### src/rtl/midi_voice_alloc.sv
// midi_voice_alloc
// Front end of the synth voice engine. Parses a raw MIDI byte stream into
// Note On / Note Off / Poly Key Pressure, allocates a voice slot by a
// one-slot-per-cycle linear scan, and emits one-cycle event strobes with
// note, velocity, channel and slot address.
module midi_voice_alloc #(
    parameter int NUM_VOICES = 16
) (
    input  logic       clk32,
    input  logic       rst,
    input  logic [7:0] rx_data,
    input  logic       rx_valid,
    output logic       busy,
    output logic       overrun,
    output logic       note_pressed,
    output logic       note_released,
    output logic       note_keypress,
    output logic [6:0] note,
    output logic [6:0] velocity,
    output logic [3:0] channel,
    output logic [7:0] addr
);

    localparam int IDX_W = (NUM_VOICES > 1) ? $clog2(NUM_VOICES) : 1;
    localparam logic [IDX_W-1:0] LAST_IDX = IDX_W'(NUM_VOICES - 1);

    typedef enum logic [1:0] {
        S_IDLE = 2'd0,
        S_SCAN = 2'd1,
        S_EMIT = 2'd2
    } state_t;

    typedef enum logic [1:0] {
        EV_ON  = 2'd0,
        EV_OFF = 2'd1,
        EV_KP  = 2'd2
    } ev_t;

    // FSM
    state_t r_state;
    state_t w_next;
    logic   w_busy;

    // Parser state
    logic       r_stat_vld;
    logic [3:0] r_stat_hi;
    logic [3:0] r_stat_ch;
    logic       r_cnt;
    logic [6:0] r_key;

    // Event under search
    ev_t        r_ev_type;
    logic [6:0] r_ev_note;
    logic [6:0] r_ev_vel;
    logic [3:0] r_ev_ch;

    // Scan bookkeeping
    logic [IDX_W-1:0] r_scan_idx;
    logic             r_match_vld;
    logic [IDX_W-1:0] r_match_idx;
    logic             r_free_vld;
    logic [IDX_W-1:0] r_free_idx;
    logic [IDX_W-1:0] r_steal;

    // Voice table
    logic [NUM_VOICES-1:0] r_vvld;
    logic [6:0]            r_vnote [NUM_VOICES];
    logic [3:0]            r_vch   [NUM_VOICES];

    // Byte classification
    logic       w_realtime;
    logic       w_accept;
    logic       w_is_data;
    logic       w_is_chan;
    logic       w_is_sys;
    logic       w_one_byte;
    logic       w_complete;
    logic       w_trigger;
    ev_t        w_new_type;

    // Scan / decision
    logic             w_slot_vld;
    logic             w_hit;
    logic             w_fin_match_vld;
    logic [IDX_W-1:0] w_fin_match_idx;
    logic             w_fin_free_vld;
    logic [IDX_W-1:0] w_fin_free_idx;
    logic             w_scan_done;
    logic             w_emit_p;
    logic             w_emit_r;
    logic             w_emit_k;
    logic [IDX_W-1:0] w_emit_idx;
    logic             w_steal_adv;

    // Classify the incoming byte and detect a completed, search-worthy message
    always_comb begin
        w_realtime = (rx_data[7:3] == 5'b11111);
        w_accept   = rx_valid && !w_busy && !w_realtime;
        w_is_data  = !rx_data[7];
        w_is_chan  = rx_data[7] && (rx_data[7:4] != 4'hF);
        w_is_sys   = (rx_data[7:4] == 4'hF) && !w_realtime;
        // 0xCn / 0xDn carry a single data byte
        w_one_byte = (r_stat_hi[2:1] == 2'b10);
        w_complete = w_accept && w_is_data && r_stat_vld && (w_one_byte || r_cnt);
        w_trigger  = w_complete &&
                     ((r_stat_hi == 4'h8) || (r_stat_hi == 4'h9) || (r_stat_hi == 4'hA));
        w_new_type = EV_OFF;
        if (r_stat_hi == 4'hA) begin
            w_new_type = EV_KP;
        end else if ((r_stat_hi == 4'h9) && (rx_data[6:0] != 7'd0)) begin
            w_new_type = EV_ON;
        end
    end

    // Inspect the current slot and fold it into the running match/free results
    always_comb begin
        w_slot_vld      = r_vvld[r_scan_idx];
        w_hit           = w_slot_vld && (r_vnote[r_scan_idx] == r_ev_note) &&
                          (r_vch[r_scan_idx] == r_ev_ch);
        w_fin_match_vld = r_match_vld || w_hit;
        w_fin_match_idx = r_match_vld ? r_match_idx : r_scan_idx;
        w_fin_free_vld  = r_free_vld || !w_slot_vld;
        w_fin_free_idx  = r_free_vld ? r_free_idx : r_scan_idx;
        w_scan_done     = (r_state == S_SCAN) && (r_scan_idx == LAST_IDX);
    end

    // Final allocation decision, taken on the last scan cycle
    always_comb begin
        w_emit_p    = 1'b0;
        w_emit_r    = 1'b0;
        w_emit_k    = 1'b0;
        w_emit_idx  = w_fin_match_idx;
        w_steal_adv = 1'b0;
        case (r_ev_type)
            EV_ON: begin
                w_emit_p = 1'b1;
                if (w_fin_match_vld) begin
                    w_emit_idx = w_fin_match_idx;
                end else if (w_fin_free_vld) begin
                    w_emit_idx = w_fin_free_idx;
                end else begin
                    w_emit_idx  = r_steal;
                    w_steal_adv = 1'b1;
                end
            end
            EV_OFF:  w_emit_r = w_fin_match_vld;
            EV_KP:   w_emit_k = w_fin_match_vld;
            default: ;
        endcase
    end

    // State register
    always_ff @(posedge clk32) begin
        if (rst) begin
            r_state <= S_IDLE;
        end else begin
            r_state <= w_next;
        end
    end

    // Next-state logic; busy covers both the scan and the emit cycle
    always_comb begin
        w_next = r_state;
        w_busy = 1'b1;
        case (r_state)
            S_IDLE: begin
                w_busy = 1'b0;
                if (w_trigger) w_next = S_SCAN;
            end
            S_SCAN:  if (r_scan_idx == LAST_IDX) w_next = S_EMIT;
            S_EMIT:  w_next = S_IDLE;
            default: w_next = S_IDLE;
        endcase
    end

    assign busy = w_busy;

    // Running status, data byte counter and the sticky overrun flag
    always_ff @(posedge clk32) begin
        if (rst) begin
            r_stat_vld <= 1'b0;
            r_stat_hi  <= 4'h0;
            r_stat_ch  <= 4'h0;
            r_cnt      <= 1'b0;
            overrun    <= 1'b0;
        end else begin
            if (rx_valid && w_busy && !w_realtime) overrun <= 1'b1;
            if (w_accept) begin
                if (w_is_chan) begin
                    r_stat_vld <= 1'b1;
                    r_stat_hi  <= rx_data[7:4];
                    r_stat_ch  <= rx_data[3:0];
                    r_cnt      <= 1'b0;
                end else if (w_is_sys) begin
                    r_stat_vld <= 1'b0;
                    r_cnt      <= 1'b0;
                end else if (w_is_data && r_stat_vld) begin
                    r_cnt <= w_complete ? 1'b0 : 1'b1;
                end
            end
        end
    end

    // Key and event payload capture (pure data, no reset needed)
    always_ff @(posedge clk32) begin
        if (w_accept && w_is_data && r_stat_vld && !r_cnt) r_key <= rx_data[6:0];
        if (w_trigger) begin
            r_ev_type <= w_new_type;
            r_ev_note <= r_key;
            r_ev_vel  <= rx_data[6:0];
            r_ev_ch   <= r_stat_ch;
        end
    end

    // Slot scan: walk one slot per cycle, remember first match and lowest free
    always_ff @(posedge clk32) begin
        if (rst) begin
            r_scan_idx  <= '0;
            r_match_vld <= 1'b0;
            r_match_idx <= '0;
            r_free_vld  <= 1'b0;
            r_free_idx  <= '0;
        end else if (r_state == S_IDLE) begin
            r_scan_idx  <= '0;
            r_match_vld <= 1'b0;
            r_free_vld  <= 1'b0;
        end else if (r_state == S_SCAN) begin
            r_scan_idx  <= w_scan_done ? '0 : r_scan_idx + 1'b1;
            r_match_vld <= w_fin_match_vld;
            r_match_idx <= w_fin_match_idx;
            r_free_vld  <= w_fin_free_vld;
            r_free_idx  <= w_fin_free_idx;
        end
    end

    // Registered emit: strobes, event outputs, slot valid bits and steal pointer
    always_ff @(posedge clk32) begin
        if (rst) begin
            note_pressed  <= 1'b0;
            note_released <= 1'b0;
            note_keypress <= 1'b0;
            note          <= 7'd0;
            velocity      <= 7'd0;
            channel       <= 4'd0;
            addr          <= 8'd0;
            r_steal       <= '0;
            r_vvld        <= '0;
        end else begin
            note_pressed  <= w_scan_done && w_emit_p;
            note_released <= w_scan_done && w_emit_r;
            note_keypress <= w_scan_done && w_emit_k;
            if (w_scan_done && (w_emit_p || w_emit_r || w_emit_k)) begin
                note     <= r_ev_note;
                velocity <= r_ev_vel;
                channel  <= r_ev_ch;
                addr     <= 8'(w_emit_idx);
            end
            if (w_scan_done && w_emit_p) r_vvld[w_emit_idx] <= 1'b1;
            if (w_scan_done && w_emit_r) r_vvld[w_emit_idx] <= 1'b0;
            if (w_scan_done && w_steal_adv) begin
                r_steal <= (r_steal == LAST_IDX) ? '0 : r_steal + 1'b1;
            end
        end
    end

    // Voice table note/channel storage, written when a voice is started
    always_ff @(posedge clk32) begin
        if (w_scan_done && w_emit_p) begin
            r_vnote[w_emit_idx] <= r_ev_note;
            r_vch[w_emit_idx]   <= r_ev_ch;
        end
    end

endmodule
### config.mk
export PLATFORM = asap7
export DESIGN_NAME = midi_voice_alloc
export DESIGN_NICKNAME = d
export VERILOG_FILES = /design/src/rtl/midi_voice_alloc.sv
export SDC_FILE = /design/constraint.sdc
export NUM_CORES = 1
export LEC_CHECK = 0
export BUFFER_PORTS_ARGS = -buffer_cell BUFx2_ASAP7_75t_R
export CAP_MARGIN = 30
export CORE_ASPECT_RATIO = 1.25
export CORE_MARGIN = 0.75
export CORE_UTILIZATION = 40
export CORNER = TC
export DETAILED_ROUTE_END_ITERATION = 7
export GPL_TIMING_DRIVEN = 1
export MAX_ROUTING_LAYER = M5
export SLEW_MARGIN = 15
export SYNTH_ARGS = -nofsm -noshare
export SYNTH_HDL_FRONTEND = slang
export SYNTH_SLANG_ARGS = --single-unit
export TNS_END_PERCENT = 5
### constraint.sdc
# times in ps, capacitances in fF
create_clock -name clk32 -period 510 [get_ports clk32]
set_input_delay 51 -clock clk32 [delete_from_list [all_inputs] [get_ports clk32]]
set_output_delay 51 -clock clk32 [all_outputs]
set_load 5 [all_outputs]
==> results of run 1 <==
[cell usage after synthesis, types with 3 or more instances]
cell	instances	share of area (%)
DFFHQNx1_ASAP7_75t_R	279	41
NAND2x1_ASAP7_75t_R	176	7.7
INVx1_ASAP7_75t_R	151	3.3
AND2x2_ASAP7_75t_R	131	5.7
OA211x2_ASAP7_75t_R	129	7.5
AOI21x1_ASAP7_75t_R	126	7.3
OA21x2_ASAP7_75t_R	115	5.8
AO21x1_ASAP7_75t_R	83	3.6
AND3x1_ASAP7_75t_R	80	3.5
BUFx2_ASAP7_75t_R	77	2.8
OR3x1_ASAP7_75t_R	30	1.3
OR2x2_ASAP7_75t_R	29	1.3
BUFx3_ASAP7_75t_R	27	1.2
NOR2x1_ASAP7_75t_R	17	0.74
AOI221x1_ASAP7_75t_R	14	1.4
AO32x1_ASAP7_75t_R	10	0.58
AOI211x1_ASAP7_75t_R	9	0.78
OR4x1_ASAP7_75t_R	8	0.41
AND4x1_ASAP7_75t_R	7	0.36
AO221x1_ASAP7_75t_R	7	0.51
OA33x2_ASAP7_75t_R	7	0.51
OAI21x1_ASAP7_75t_R	7	0.41
AO22x1_ASAP7_75t_R	6	0.39
BUFx6f_ASAP7_75t_R	6	0.44
BUFx4f_ASAP7_75t_R	5	0.29
NAND3x1_ASAP7_75t_R	3	0.24
OR5x1_ASAP7_75t_R	3	0.17
[logic make-up (layout without fill, tap and decap cells)]
kind of cell           count (synthesis)  in the layout  synth area share, %
other                                  1              4               0.0218
XOR/XNOR                               3              3                0.247
buffers and inverters                271            371                 8.35
flip-flops                           279            279                 40.5
AO/OA/AOI/OAI                        516            517                 29.1
AND/OR/NAND/NOR                      488            488                 21.7
[worst max path at each step]
| stage | to | slack (ps) |
|---|---|---|
| finish | r_vvld[5] | -24 |
| global route | r_vvld[2] | -33 |
| CTS | r_vvld[5] | -12 |
| detailed placement | r_vnote[8][4] | -23 |
| global placement | r_vnote[8][0] | -21 |
| floorplan | r_vch[4][1] | 24 |
[routing by layer]
layer	wire length [um]	part of all wire, %	up-vias
M7	0	0	-
M6	0	0	0
M5	84	1.7	0
M4	296	5.8	62
M3	2710	53	655
M2	1980	39	8036
M1	-	-	5497
[registers in the layout, indices dropped and copies added (netlist names), 4 cells and up, named ones only]
register and count:
r_vnote 112, r_vch 64, r_vvld 16, note 7, r_ev_note 7, r_ev_vel 7
r_key 7, velocity 7, addr 4, channel 4, r_ev_ch 4, r_free_idx 4
r_match_idx 4, r_scan_idx 4, r_stat_ch 4, r_stat_hi 4, r_steal 4
[power by group]
| group | internal (uW) | switching [uW] | leakage (uW) |
|---|---|---|---|
| logic | 31.2 | 51.4 | 0.198 |
| clock network | 272 | 232 | 0.0104 |
| registers | 665 | 13.9 | 0.0603 |
| total | 968 | 298 | 0.269 |
[what timing repair did]
item                                    CTS  global route
hold buffers                              7             0
endpoints found under the hold margin    17             0
pin swaps                                47             7
resized for setup                        45             8
gates cloned                              3             1
endpoints found under the setup margin  206           209
setup buffers                            16             5
[layout make-up]
class	count	area (sq um)	area share (%)
inverter	154	6.84	3.04
tap	184	5.37	2.39
multi-input combinational	1008	103	45.9
clock inverter	2	0.204	0.0908
clock buffer	25	6.58	2.92
tie	4	0.175	0.0778
timing repair buffer	190	21.2	9.44
sequential	279	81.4	36.2
[tightest hold or removal path: cells and delay by family]
kind                   cells  cell delay [ps]
AOI/OAI and AO/OA          1               22
buffers and inverters      1               17
and+or+nand+nor            1               15
[per-stage QoR]
stage / area [sq um] / cells / setup TNS, ps
finish: 225 / 1846 / -2068
global route: 225 / 1846 / -3769
CTS: 224 / 1840 / -278
detailed placement: 212 / 1787 / -2822
global placement: 212 / 1787 / -2432
floorplan: 201 / 1561 / 0
==> summary by stage, run 1 <==
STA
Setup violations remaining at the end of the flow were counted as 202. The final clock skew is 10.3 ps. Setup repair after global routing could not meet its margin everywhere. The worst max-slew margin expressed relative to the limit is 51.1%. At the pin with the least slew margin, the transition time is 157 ps. Setup slack on the critical path of the routed design comes to -24.0 ps.

The count of final hold-check violations is 0. The post-route clock period utilization is 105%. Subtracting the final worst setup slack from the clock period gives 534 ps.

The tightest hold path in the finished design has a slack of 4.84 ps. The upper clock frequency limit is 1870 MHz. The max-slew violation count came to 0.

Routing
The detailed router's first-iteration violation count is 396. The first detailed-routing pass ran for 4 iterations. The average wire length per cell after detail routing is 2.74 um. The via total after detailed routing is 14,300. The number of vias per cell after detailed routing is 7.72. After detailed routing, the number of remaining DRC violations is 0. The post-route antenna net violation count is 0. The total wire length is 5070 um.

Critical path
In this design, the stage delay of the slowest critical-path cell is 68 ps. At the worst endpoint, the required time is 574 ps. The kind of critical path is reg -> reg.

The cell count of the worst reg-to-reg path is 15. The sort of element at the start of the critical path is a flip-flop. The nature of the critical path endpoint is a flip-flop. Setup slack on the worst reg-to-reg path comes out at -24 ps. At the worst endpoint, the arrival time is 598 ps. The number of stages on the worst setup path is 15.

The standard cell with the maximum stage delay on the critical path is DFFHQNx3_ASAP7_75t_R. The count of buffer and inverter cells on the critical path is 4. The family with the most delay on the worst path is compound AO/OA/AOI/OAI gates.

The critical path goes through BUFx6f > BUFx6f > BUFx8 > NAND2x1 > OA211x2 > OA33x2 > AND2x4 > AO21x1 > OR5x1 > OR2x2 > OAI21x1 > BUFx3 > NAND2x1 > OA211x2 > AOI221x1. Of all nets on the critical path, the largest fanout is 8. The end of the worst register-to-register path is r_vvld[5].

Final layout
In the layout the commonest cells are DFFHQNx1_ASAP7_75t_R (278), NAND2x1_ASAP7_75t_R (176), INVx1_ASAP7_75t_R (151). The number of inserted diodes is 0. The number of nets in the final layout is 1,664.

The area added between synthesis and finish is 12.1%. The fraction of layout instances using a drive strength above 1 is 39.0%. The commonest non-fill, non-tap cell in the layout is DFFHQNx1_ASAP7_75t_R. The final-layout fill cell count is 2,408. The utilization after layout is 45.3%.

Clocking
The TritonCTS buffer count is 16. The root buffer cell chosen for the clock tree is BUFx8_ASAP7_75t_R. The number of buffers on the longest clock path is 3.

The number of levels the H-tree was split into is 1. The number of sinks driven by the clock tree is 279. After clock tree synthesis, the clock-pin slew on the worst setup and hold paths is 18 ps.

Clock latency on the worst-skew pair, taken at its later pin, is 88 ps. The clock tree from TritonCTS is done.

Pwr
The largest vdd supply drop is 0.00360 V. For this design the static power due to leakage is 0.269 uW. The power density over the cells is 5630 nW/um^2. The total power of the final layout is 1270 uW.

Floorplan
The die area is 571 sq um. The x dimension of the die is 21.5 um. After floorplanning, the core was sized to cover 496 sq um. The number of I/O pins is 42. The floorplan step set the die height to 26.5 um. The initial utilization of the core area, before any placement, comes to 40.4%. The number of standard-cell rows in the floorplan is 92.

GRT
The global routing usage on M2 is 24.4%. The layer carrying the most global-route usage is M2. The first global-routing pass estimated 7510 um of wire. Global routing used 0.953% of the available M4 tracks.

The aggregate global routing overflow is 0. The maximum number of pins on one net before global-route repair is 34. In the global route stage, M3 resource usage came out at 23.8%. The via count of the first global-routing pass is 12,700. The overall routing resource usage is 13.7%.

Synth
The part of the Yosys area used for sequential elements is 40.5%. Synthesis produced a netlist whose cell count is 1,558. The prevailing post-synth register cell is DFFHQNx1_ASAP7_75t_R. After synthesis the netlist holds a flip-flop and latch count of 279. In the synthesized netlist the async set-or-reset flop fraction comes to 0%.

Dividing the synthesized area by the synthesized cell count gives 0.129 sq um. Counting distinct cell types in the post-synthesis netlist gives 39. The number of warning messages in the yosys log is 1. The post-synth design cell area is 201 sq um.

Min path
The worst hold path begins at rx_valid. The number of stages on the worst hold path is 3. The class of the worst hold path is in -> reg. The path with the worst hold slack has its endpoint at overrun.

Placed design
Before CTS, the worst setup slack after placement is -23.4 ps. The total of buffers placed on input and output ports is 37. The global placer's final weighted congestion is 0.644. The post-detailed-placement half-perimeter wirelength is 3650 um.

Run
The number of max-cap violations is 0.

Outcome
The final reports fail on setup timing. The run finished, with violations left.
Power figures use the tool's default switching activity.
==> run 2: changes to the inputs <==
--- a/config.mk
+++ b/config.mk
@@ -7,6 +7,8 @@
 export LEC_CHECK = 0
 export BUFFER_PORTS_ARGS = -buffer_cell BUFx2_ASAP7_75t_R
 export CAP_MARGIN = 30
+export CELL_PAD_IN_SITES_DETAIL_PLACEMENT = 1
+export CELL_PAD_IN_SITES_GLOBAL_PLACEMENT = 1
 export CORE_ASPECT_RATIO = 1.25
 export CORE_MARGIN = 0.75
 export CORE_UTILIZATION = 40
@@ -14,6 +16,8 @@
 export DETAILED_ROUTE_END_ITERATION = 7
 export GPL_TIMING_DRIVEN = 1
 export MAX_ROUTING_LAYER = M5
+export PLACE_DENSITY_LB_ADDON = 0.1
+export SETUP_SLACK_MARGIN = 40.0
 export SLEW_MARGIN = 15
 export SYNTH_ARGS = -nofsm -noshare
 export SYNTH_HDL_FRONTEND = slang
==> constraint.sdc (replaced) <==
# times in ps, capacitances in fF
create_clock -name clk32 -period 510 [get_ports clk32]
set_input_delay 51 -clock clk32 [delete_from_list [all_inputs] [get_ports clk32]]
set_output_delay 51 -clock clk32 [all_outputs]
set_load 1 [all_outputs]
==> run 2 against run 1 <==
Against the previous run: the run still ends with setup timing unresolved; total power fell by 1.5%; core utilization rose by 0.82 points; clock power fell by 5.0%; worst hold slack improved by 3.2 ps; die area did not move; critical endpoint is now r_vch[1][0]; setup slack got worse by 9.7 ps; register-to-register slack got worse by 9.7 ps; critical path depth rose by 4; first-iteration DRC count fell by 8.6%.
==> summary by stage, run 2 (synthesis gave the netlist of run 1 again) <==
Outcome
The flow ran to the end, but the final reports show violations. The checks that failed: setup timing.

Critical path
The worst endpoint required time is 580 ps. For flop-to-flop paths, the worst setup slack is -34 ps. By instance count, the cell type seen most on the critical path is BUFx6f_ASAP7_75t_R. The critical path goes through BUFx6f > BUFx6f > BUFx16f > BUFx12f > NAND2x1 > OA211x2 > OR3x1 > OR2x2 > AO21x1 > OA211x2 > NAND3x2 > BUFx6f > BUFx6f > OA21x2 > OA21x2 > NAND2x2 > BUFx6f > BUFx6f > AOI21x1.

Among all stages on the critical path, the largest delay is contributed by DFFHQNx3_ASAP7_75t_R. The kind of critical path is reg -> reg. On the worst path, the slowest cell contributes a delay of 72 ps. Broken down by cell family, the worst path's largest delay share belongs to compound AO/OA/AOI/OAI gates. The count of buffer and inverter cells on the critical path is 8.

STA classifies the critical path startpoint as a flip-flop. The worst path arrival time is 614 ps. Along the worst path, the maximum fanout reaches 6. The worst setup path is captured at a flip-flop.

STA
The worst hold slack across all endpoints is 8.01 ps. The total setup violations reported at the end of the flow is 210. The max-slew violation count is 0.

Based on the critical path, the design can be clocked at up to 1840 MHz. The final clock skew is 9.40 ps. The worst max-slew margin expressed relative to the limit is 48.0%. After layout, the worst path uses 107% of the clock period. Adding up every negative setup slack in the final design gives -3694 ps.

The count of final hold-check violations was 0. For the pin with the worst max-slew slack, the measured transition is 166 ps. The post-layout worst setup margin is -33.7 ps. Setup repair after global routing could not meet its margin everywhere. The post-layout minimum cycle time is 544 ps.

Final layout
0 antenna diodes ended up in the layout. The commonest non-fill, non-tap cell in the layout is DFFHQNx1_ASAP7_75t_R. The register with the most flip-flops in the layout has 112 of them.

At the end of the flow the core is filled with cells to 46.1%. Relative to the synthesized area, the layout overhead comes to 14.1%. The fraction of layout instances using a drive strength above 1 is 40.5%. The most flop-heavy register is r_vnote. Once layout is complete, the cells apart from fillers number 1,874.

In the final layout, the registers with the most flip-flops are r_vnote x112, r_vch x64, r_vvld x16. In the layout the commonest cells are DFFHQNx1_ASAP7_75t_R (278), NAND2x1_ASAP7_75t_R (171), INVx1_ASAP7_75t_R (149). The final layout contains 1,693 nets.

Placed design
The global placer's final weighted congestion is 0.665. In this run, placement finished with an instance count of 1,802. The post-detailed-placement half-perimeter wirelength is 4010 um. The total of buffers placed on input and output ports is 37.

Floorplan
The x dimension of the die is 21.5 um. The die covers 571 sq um. Row generation in the floorplan step produced 92 rows. The vertical die dimension is 26.5 um.

The region available for standard cell placement spans 496 sq um. The number of I/O pins is 42. For this configuration, the core starts out at a cell density of 40.4%.

Routing
The number of vias per cell after detailed routing is 7.81. The amount of wire on M4 after detailed routing is 261 um. Summed over all layers, the routed wires come to 5710 um. The average wire length per cell after detail routing is 3.04 um. For this run, design rule violations remaining after detail routing come to 0.

The post-route antenna net violation count is 0. Summed over all nets, wire length on M3 after detailed routing comes to 3000 um. The final route contains 14,600 vias. The pre-antenna-repair detailed-routing pass consisted of 4 iterations.

The M2 layer wirelength in the final routing is 2350 um. The detailed router's first-iteration violation count is 362.

Pwr
The total power of the final layout is 1250 uW. Across the VDD grid, the largest voltage drop is 0.00235 V. Dividing total power by cell area gives a power density of 5450 nW/um^2. In this run the static leakage power is 0.280 uW.

GRT
The overall routing resource usage is 15.0%. Entering global routing, the biggest net connects 42 pins. The via count of the first global-routing pass is 13,100. Summed over all layers, the global routing overflow is 0. The first-pass GRT wire length is 8050 um.

Clocking
The clock tree from TritonCTS is done. Counting along the longest clock path gives a buffer depth of 3. The clock reaches the later pin of the worst-skew pair after 89 ps. Clock-pin slew was measured on the worst setup and hold paths at 17 ps. CTS built an H-tree with a depth of 1. Clock tree synthesis found a total of 279 sinks.

The clock root buffer is BUFx8_ASAP7_75t_R. The TritonCTS buffer count is 17.

Min path
In this run the worst hold path is classified as in -> reg.

Run
The number of max-cap violations is 0.
==> run 2: cell count changes in the layout (fill, tap and decap cells not counted), moves of 8 or more <==
cell and change:
AND2x4_ASAP7_75t_R +8, AND2x2_ASAP7_75t_R -8, BUFx6f_ASAP7_75t_R +17, BUFx3_ASAP7_75t_R +8
==> run 2: stage by stage <==
| step | setup WS [ps] | area, sq um |
|---|---|---|
| finish | -33.7 | 229 |
| global route | -41.9 | 229 |
| CTS | -24.2 | 222 |
| detailed placement | -24.3 | 215 |
| global placement | -17.5 | 214 |
| floorplan | 29.3 | 201 |
==> run 2: repair_timing <==
item,in CTS,in global routing
resized for setup,20,56
pin swaps,5,43
gates cloned,1,11
setup buffers,1,24
endpoints found under the setup margin,219,221
hold buffers,8,0
endpoints found under the hold margin,18,0
==> run 2: worst register-to-register path, stage by stage (launching register included) <==
cell,delay [ps]
DFFHQNx3_ASAP7_75t_R,72
BUFx6f_ASAP7_75t_R,25
BUFx6f_ASAP7_75t_R,19
BUFx16f_ASAP7_75t_R,23
BUFx12f_ASAP7_75t_R,18
NAND2x1_ASAP7_75t_R,9
OA211x2_ASAP7_75t_R,36
OR3x1_ASAP7_75t_R,35
OR2x2_ASAP7_75t_R,26
AO21x1_ASAP7_75t_R,19
OA211x2_ASAP7_75t_R,46
NAND3x2_ASAP7_75t_R,25
BUFx6f_ASAP7_75t_R,22
BUFx6f_ASAP7_75t_R,17
OA21x2_ASAP7_75t_R,22
OA21x2_ASAP7_75t_R,37
NAND2x2_ASAP7_75t_R,19
BUFx6f_ASAP7_75t_R,25
BUFx6f_ASAP7_75t_R,21
AOI21x1_ASAP7_75t_R,10
==> run 2: path summary, 6_finish.rpt <==
kind / from / endpoint / cells after the start
worst min register to register: r_vnote[5][3] / r_vnote[5][3] / 1
worst min-delay path: rx_data[2] / r_ev_vel[2] / 3
worst max register to register: flip-flop / r_vch[1][0] / 19
worst max-delay path: flip-flop / r_vch[1][0] / 19
==> run 2: routing by layer <==
| layer | global-route usage (%) | share of wire (%) | vias up |
|---|---|---|---|
| M3 | 25.4 | 52 | 494 |
| M1 | - | - | 5555 |
| M7 | - | 0 | - |
| M4 | 1.30 | 4.6 | 57 |
| M5 | 1.53 | 1.6 | 0 |
| M6 | - | 0 | 0 |
| M2 | 27.4 | 41 | 8525 |
==> run 2: area by class of cell <==
type | instances | area, sq um
Timing Repair Buffer | 218 | 24.9
Inverter | 154 | 6.84
Multi-Input combinational cell | 1008 | 104
Sequential cell | 279 | 81.4
Tie cell | 4 | 0.175
Tap cell | 184 | 5.37
Clock buffer | 24 | 5.96
Fill cell | 3140 | 267
Clock inverter | 3 | 0.292
==> run 2: where the power goes <==
part           internal (uW)  switching, uW
clock network            245            235
logic                   33.4           54.5
registers                666           13.6
==> run 3: changes to the inputs <==
--- a/config.mk
+++ b/config.mk
@@ -7,7 +7,7 @@
 export LEC_CHECK = 0
 export BUFFER_PORTS_ARGS = -buffer_cell BUFx2_ASAP7_75t_R
 export CAP_MARGIN = 30
-export CELL_PAD_IN_SITES_DETAIL_PLACEMENT = 1
+export CELL_PAD_IN_SITES_DETAIL_PLACEMENT = 0
 export CELL_PAD_IN_SITES_GLOBAL_PLACEMENT = 1
 export CORE_ASPECT_RATIO = 1.25
 export CORE_MARGIN = 0.75
==> run 3 against run 2 <==
Against the previous run: non-clock buffer count shrank 5; first-iteration DRC count is 7.7% lower; register-to-register slack improved by 8 ps; the run still ends with setup timing unresolved.
==> summary by stage, run 3 (synthesis gave the netlist of run 1 again) <==
Pwr
Net switching is 24.7% of the power. The internal cell power is 936 uW. The analysis attributes to cell leakage a power of 0.278 uW.

Of the total power, combinational logic draws 7.0%. In this run the power density over the cells is 5450 nW/um^2. The portion of total power attributed to the clock network is 38.4%.

The net switching power figure is 307 uW. In this run, flip-flops and latches consume 54.6% of the power. VDD sags by at most 0.00204 V.

Placed design
The post-detailed-placement half-perimeter wirelength is 3900 um. The global placer's final weighted congestion is 0.665. Counting tap cells, the placed design contains a total of 1,802 instances.

The total of buffers placed on input and output ports is 37.

Clocking
TritonCTS created 17 clock buffers. For this design, the sink count on the clock tree is 279. The tree is rooted in a BUFx8_ASAP7_75t_R. The clock passes through at most 3 buffers. CTS built an H-tree with a depth of 1. Clock-pin slew was measured on the worst setup and hold paths at 19 ps.

Clock latency on the worst-skew pair, taken at its later pin, is 88 ps. The clock tree from TritonCTS is done.

Floorplan
The number of I/O pins is 42. The starting density of the core is 40.4%. The placeable core region is 496 sq um. From bottom edge to top edge, the die measures 26.5 um. The number of standard-cell rows in the floorplan is 92. The die area is 571 sq um.

The x dimension of the die is 21.5 um.

Final layout
After the last flow step, the layout net total stands at 1,688. In the final layout, the multi-input gates occupy 104 sq um. The register with the most flip-flops in the final layout is r_vnote. Leaving out fill and tap cells, the most frequent cells in the layout are DFFHQNx1_ASAP7_75t_R (278), NAND2x1_ASAP7_75t_R (171), INVx1_ASAP7_75t_R (148). The fraction of layout instances using a drive strength above 1 is 40.5%.

The register with the most flip-flops in the layout has 112 of them. The layout has 2,524 filler cells. The post-route non-filler standard cell count is 1,870.

The number of inserted diodes is 0. The largest registers in the layout are r_vnote x112, r_vch x64, r_vvld x16. Leaving out fill and tap cells, the most frequent cell in the layout is DFFHQNx1_ASAP7_75t_R. Relative to the synthesized area, the layout overhead comes to 13.8%.

The total area of sequential cells is 81.4 sq um. For this run, the share of the core covered by cells in the final layout is 46.0%.

Routing
Once detail routing completed, the nets flagged for antenna violations numbered 0. The number of vias per cell after detailed routing is 7.81. In this run, the number of DRC markers left after iteration 0 of detailed routing was 334. The average wire length per cell after detail routing is 2.97 um. After detailed routing, the wire length on M2 is 2280 um.

The M3 wire length is 2880 um. The detailed-route DRC error count is 0. The length of the first detailed-routing pass in iterations is 4. The amount of wire on M4 after detailed routing is 298 um.

Wires add up to 5550 um. Across all layers, the routed design uses 14,600 vias.

Critical path
The endpoint identified for the worst register-to-register timing path is r_vch[3][1]. The slowest stage of the critical path is the DFFHQNx3_ASAP7_75t_R cell. The kind of cell with the highest combined delay along the critical path is compound AO/OA/AOI/OAI gates. The critical path crosses 17 cells after its start point. In this run the worst path has a maximum fanout of 9. The worst register-to-register path has a setup slack of -26 ps. In this design, the stage delay of the slowest critical-path cell is 72 ps. The worst setup path endpoint is r_vch[3][1]. The sort of element at the start of the critical path is a flip-flop.

The kind of critical path is reg -> reg. STA puts the critical path data required time at 579 ps. STA puts the critical path data arrival time at 605 ps. The worst register-to-register path has a depth of 17.

Counting stages on the worst path, the most repeated cell is BUFx6f_ASAP7_75t_R. The signal on the critical path passes through BUFx6f > BUFx12f > BUFx12f > NAND2x1 > OA211x2 > OR3x1 > OR3x1 > AND2x2 > OA211x2 > NAND3x2 > BUFx6f > BUFx6f > OA21x2 > OA21x2 > BUFx6f > AO21x1 > OA21x2. The count of buffer and inverter cells on the critical path is 6. The nature of the critical path endpoint is a flip-flop.

STA
The post-route clock period utilization is 105%. Once routing completed, OpenROAD measured the worst setup slack at -25.5 ps. Timing would allow up to 1870 MHz. The count of final hold-check violations is 0. The worst-margin pin slew is 165 ps. Setup repair after global routing could not meet its margin everywhere. After routing, the total negative slack on setup checks comes to -2599 ps.

The max-slew violation count came to 0. Setup violations remaining at the end of the flow were counted as 211. The smallest clock period supported by the final layout is computed as 536 ps. The final clock skew is 9.11 ps. The worst max-slew margin expressed relative to the limit is 48.5%.

Min path
The path class of the tightest hold or removal check is in -> reg.

GRT
Entering global routing, the biggest net connects 35 pins. The via count of the first global-routing pass is 12,900. The overall routing resource usage is 15.1%. The aggregate global routing overflow is 0.

The first-pass GRT wire length is 8060 um.

Run
The tool flagged a number of max-cap violations equal to 0.

Outcome
The run finished, with violations left. The checks that failed: setup timing.
-- run 3: power groups by stage --
stage	Clock, uW	Sequential [uW]	Combinational, uW
4_1_cts	483	681	87.1
3_5_place_dp	0	702	83.6
5_1_grt	501	679	91.0
3_3_place_gp	0	702	83.1
2_1_floorplan	0	697	58.7
6_report	478	679	87.3
-- run 3: final cells by class --
class | instances | area share (%)
multi-input combinational | 1008 | 45.4
sequential | 279 | 35.6
timing repair buffer | 213 | 10.7
inverter | 154 | 3.00
clock buffer | 23 | 2.50
tap | 184 | 2.35
clock inverter | 5 | 0.300
tie | 4 | 0.0766
-- run 3: worst min-delay path by stage --
| stage | cells past startpoint | startpoint | end | slack [ps] |
|---|---|---|---|---|
| finish | 3 | rx_data[2] | r_key[2] | 10 |
| global route | 3 | rx_data[6] | r_ev_vel[6] | 6 |
| CTS | 3 | rx_valid | overrun | 0.5 |
| detailed placement | 1 | r_vnote[0][3] | r_vnote[0][3] | 52 |
| global placement | 1 | r_vch[8][0] | r_vch[8][0] | 52 |
| floorplan | 1 | r_vnote[8][3] | r_vnote[8][3] | 50 |
-- run 3: layer usage --
| layer | GRT usage [%] | share of wire [%] | up-vias |
|---|---|---|---|
| M7 | - | 0 | - |
| M6 | - | 0 | 0 |
| M5 | 1.69 | 1.7 | 0 |
| M4 | 1.36 | 5.4 | 81 |
| M3 | 25.3 | 52 | 589 |
| M2 | 27.6 | 41 | 8398 |
| M1 | - | - | 5546 |
-- run 3: per-stage QoR --
step                area [sq um]  worst slack [ps]  hold slack [ps]  total power [uW]
detailed placement           215             -25.3             52.4               785
global route                 228             -33.4             5.60              1270
finish                       228             -25.5             9.59              1240
floorplan                    201              29.3             50.4               755
global placement             214             -17.5             52.0               785
CTS                          227             -20.5            0.549              1250
-- run 3: worst reg2reg max path, stage delays in order, from the launching register on --
cell and delay (ps):
DFFHQNx3_ASAP7_75t_R 72, BUFx6f_ASAP7_75t_R 26, BUFx12f_ASAP7_75t_R 21, BUFx12f_ASAP7_75t_R 19
NAND2x1_ASAP7_75t_R 9, OA211x2_ASAP7_75t_R 38, OR3x1_ASAP7_75t_R 41, OR3x1_ASAP7_75t_R 34
AND2x2_ASAP7_75t_R 20, OA211x2_ASAP7_75t_R 46, NAND3x2_ASAP7_75t_R 22, BUFx6f_ASAP7_75t_R 23
BUFx6f_ASAP7_75t_R 16, OA21x2_ASAP7_75t_R 22, OA21x2_ASAP7_75t_R 38, BUFx6f_ASAP7_75t_R 29
AO21x1_ASAP7_75t_R 22, OA21x2_ASAP7_75t_R 21
-- run 3: repair_timing --
action | CTS | global route
gates resized for setup | 55 | 22
cloned | 11 | 0
endpoints found under the setup margin | 219 | 219
endpoints found under the hold margin | 16 | 1
setup buffers | 15 | 6
hold buffers | 7 | 1
pin swaps | 33 | 24
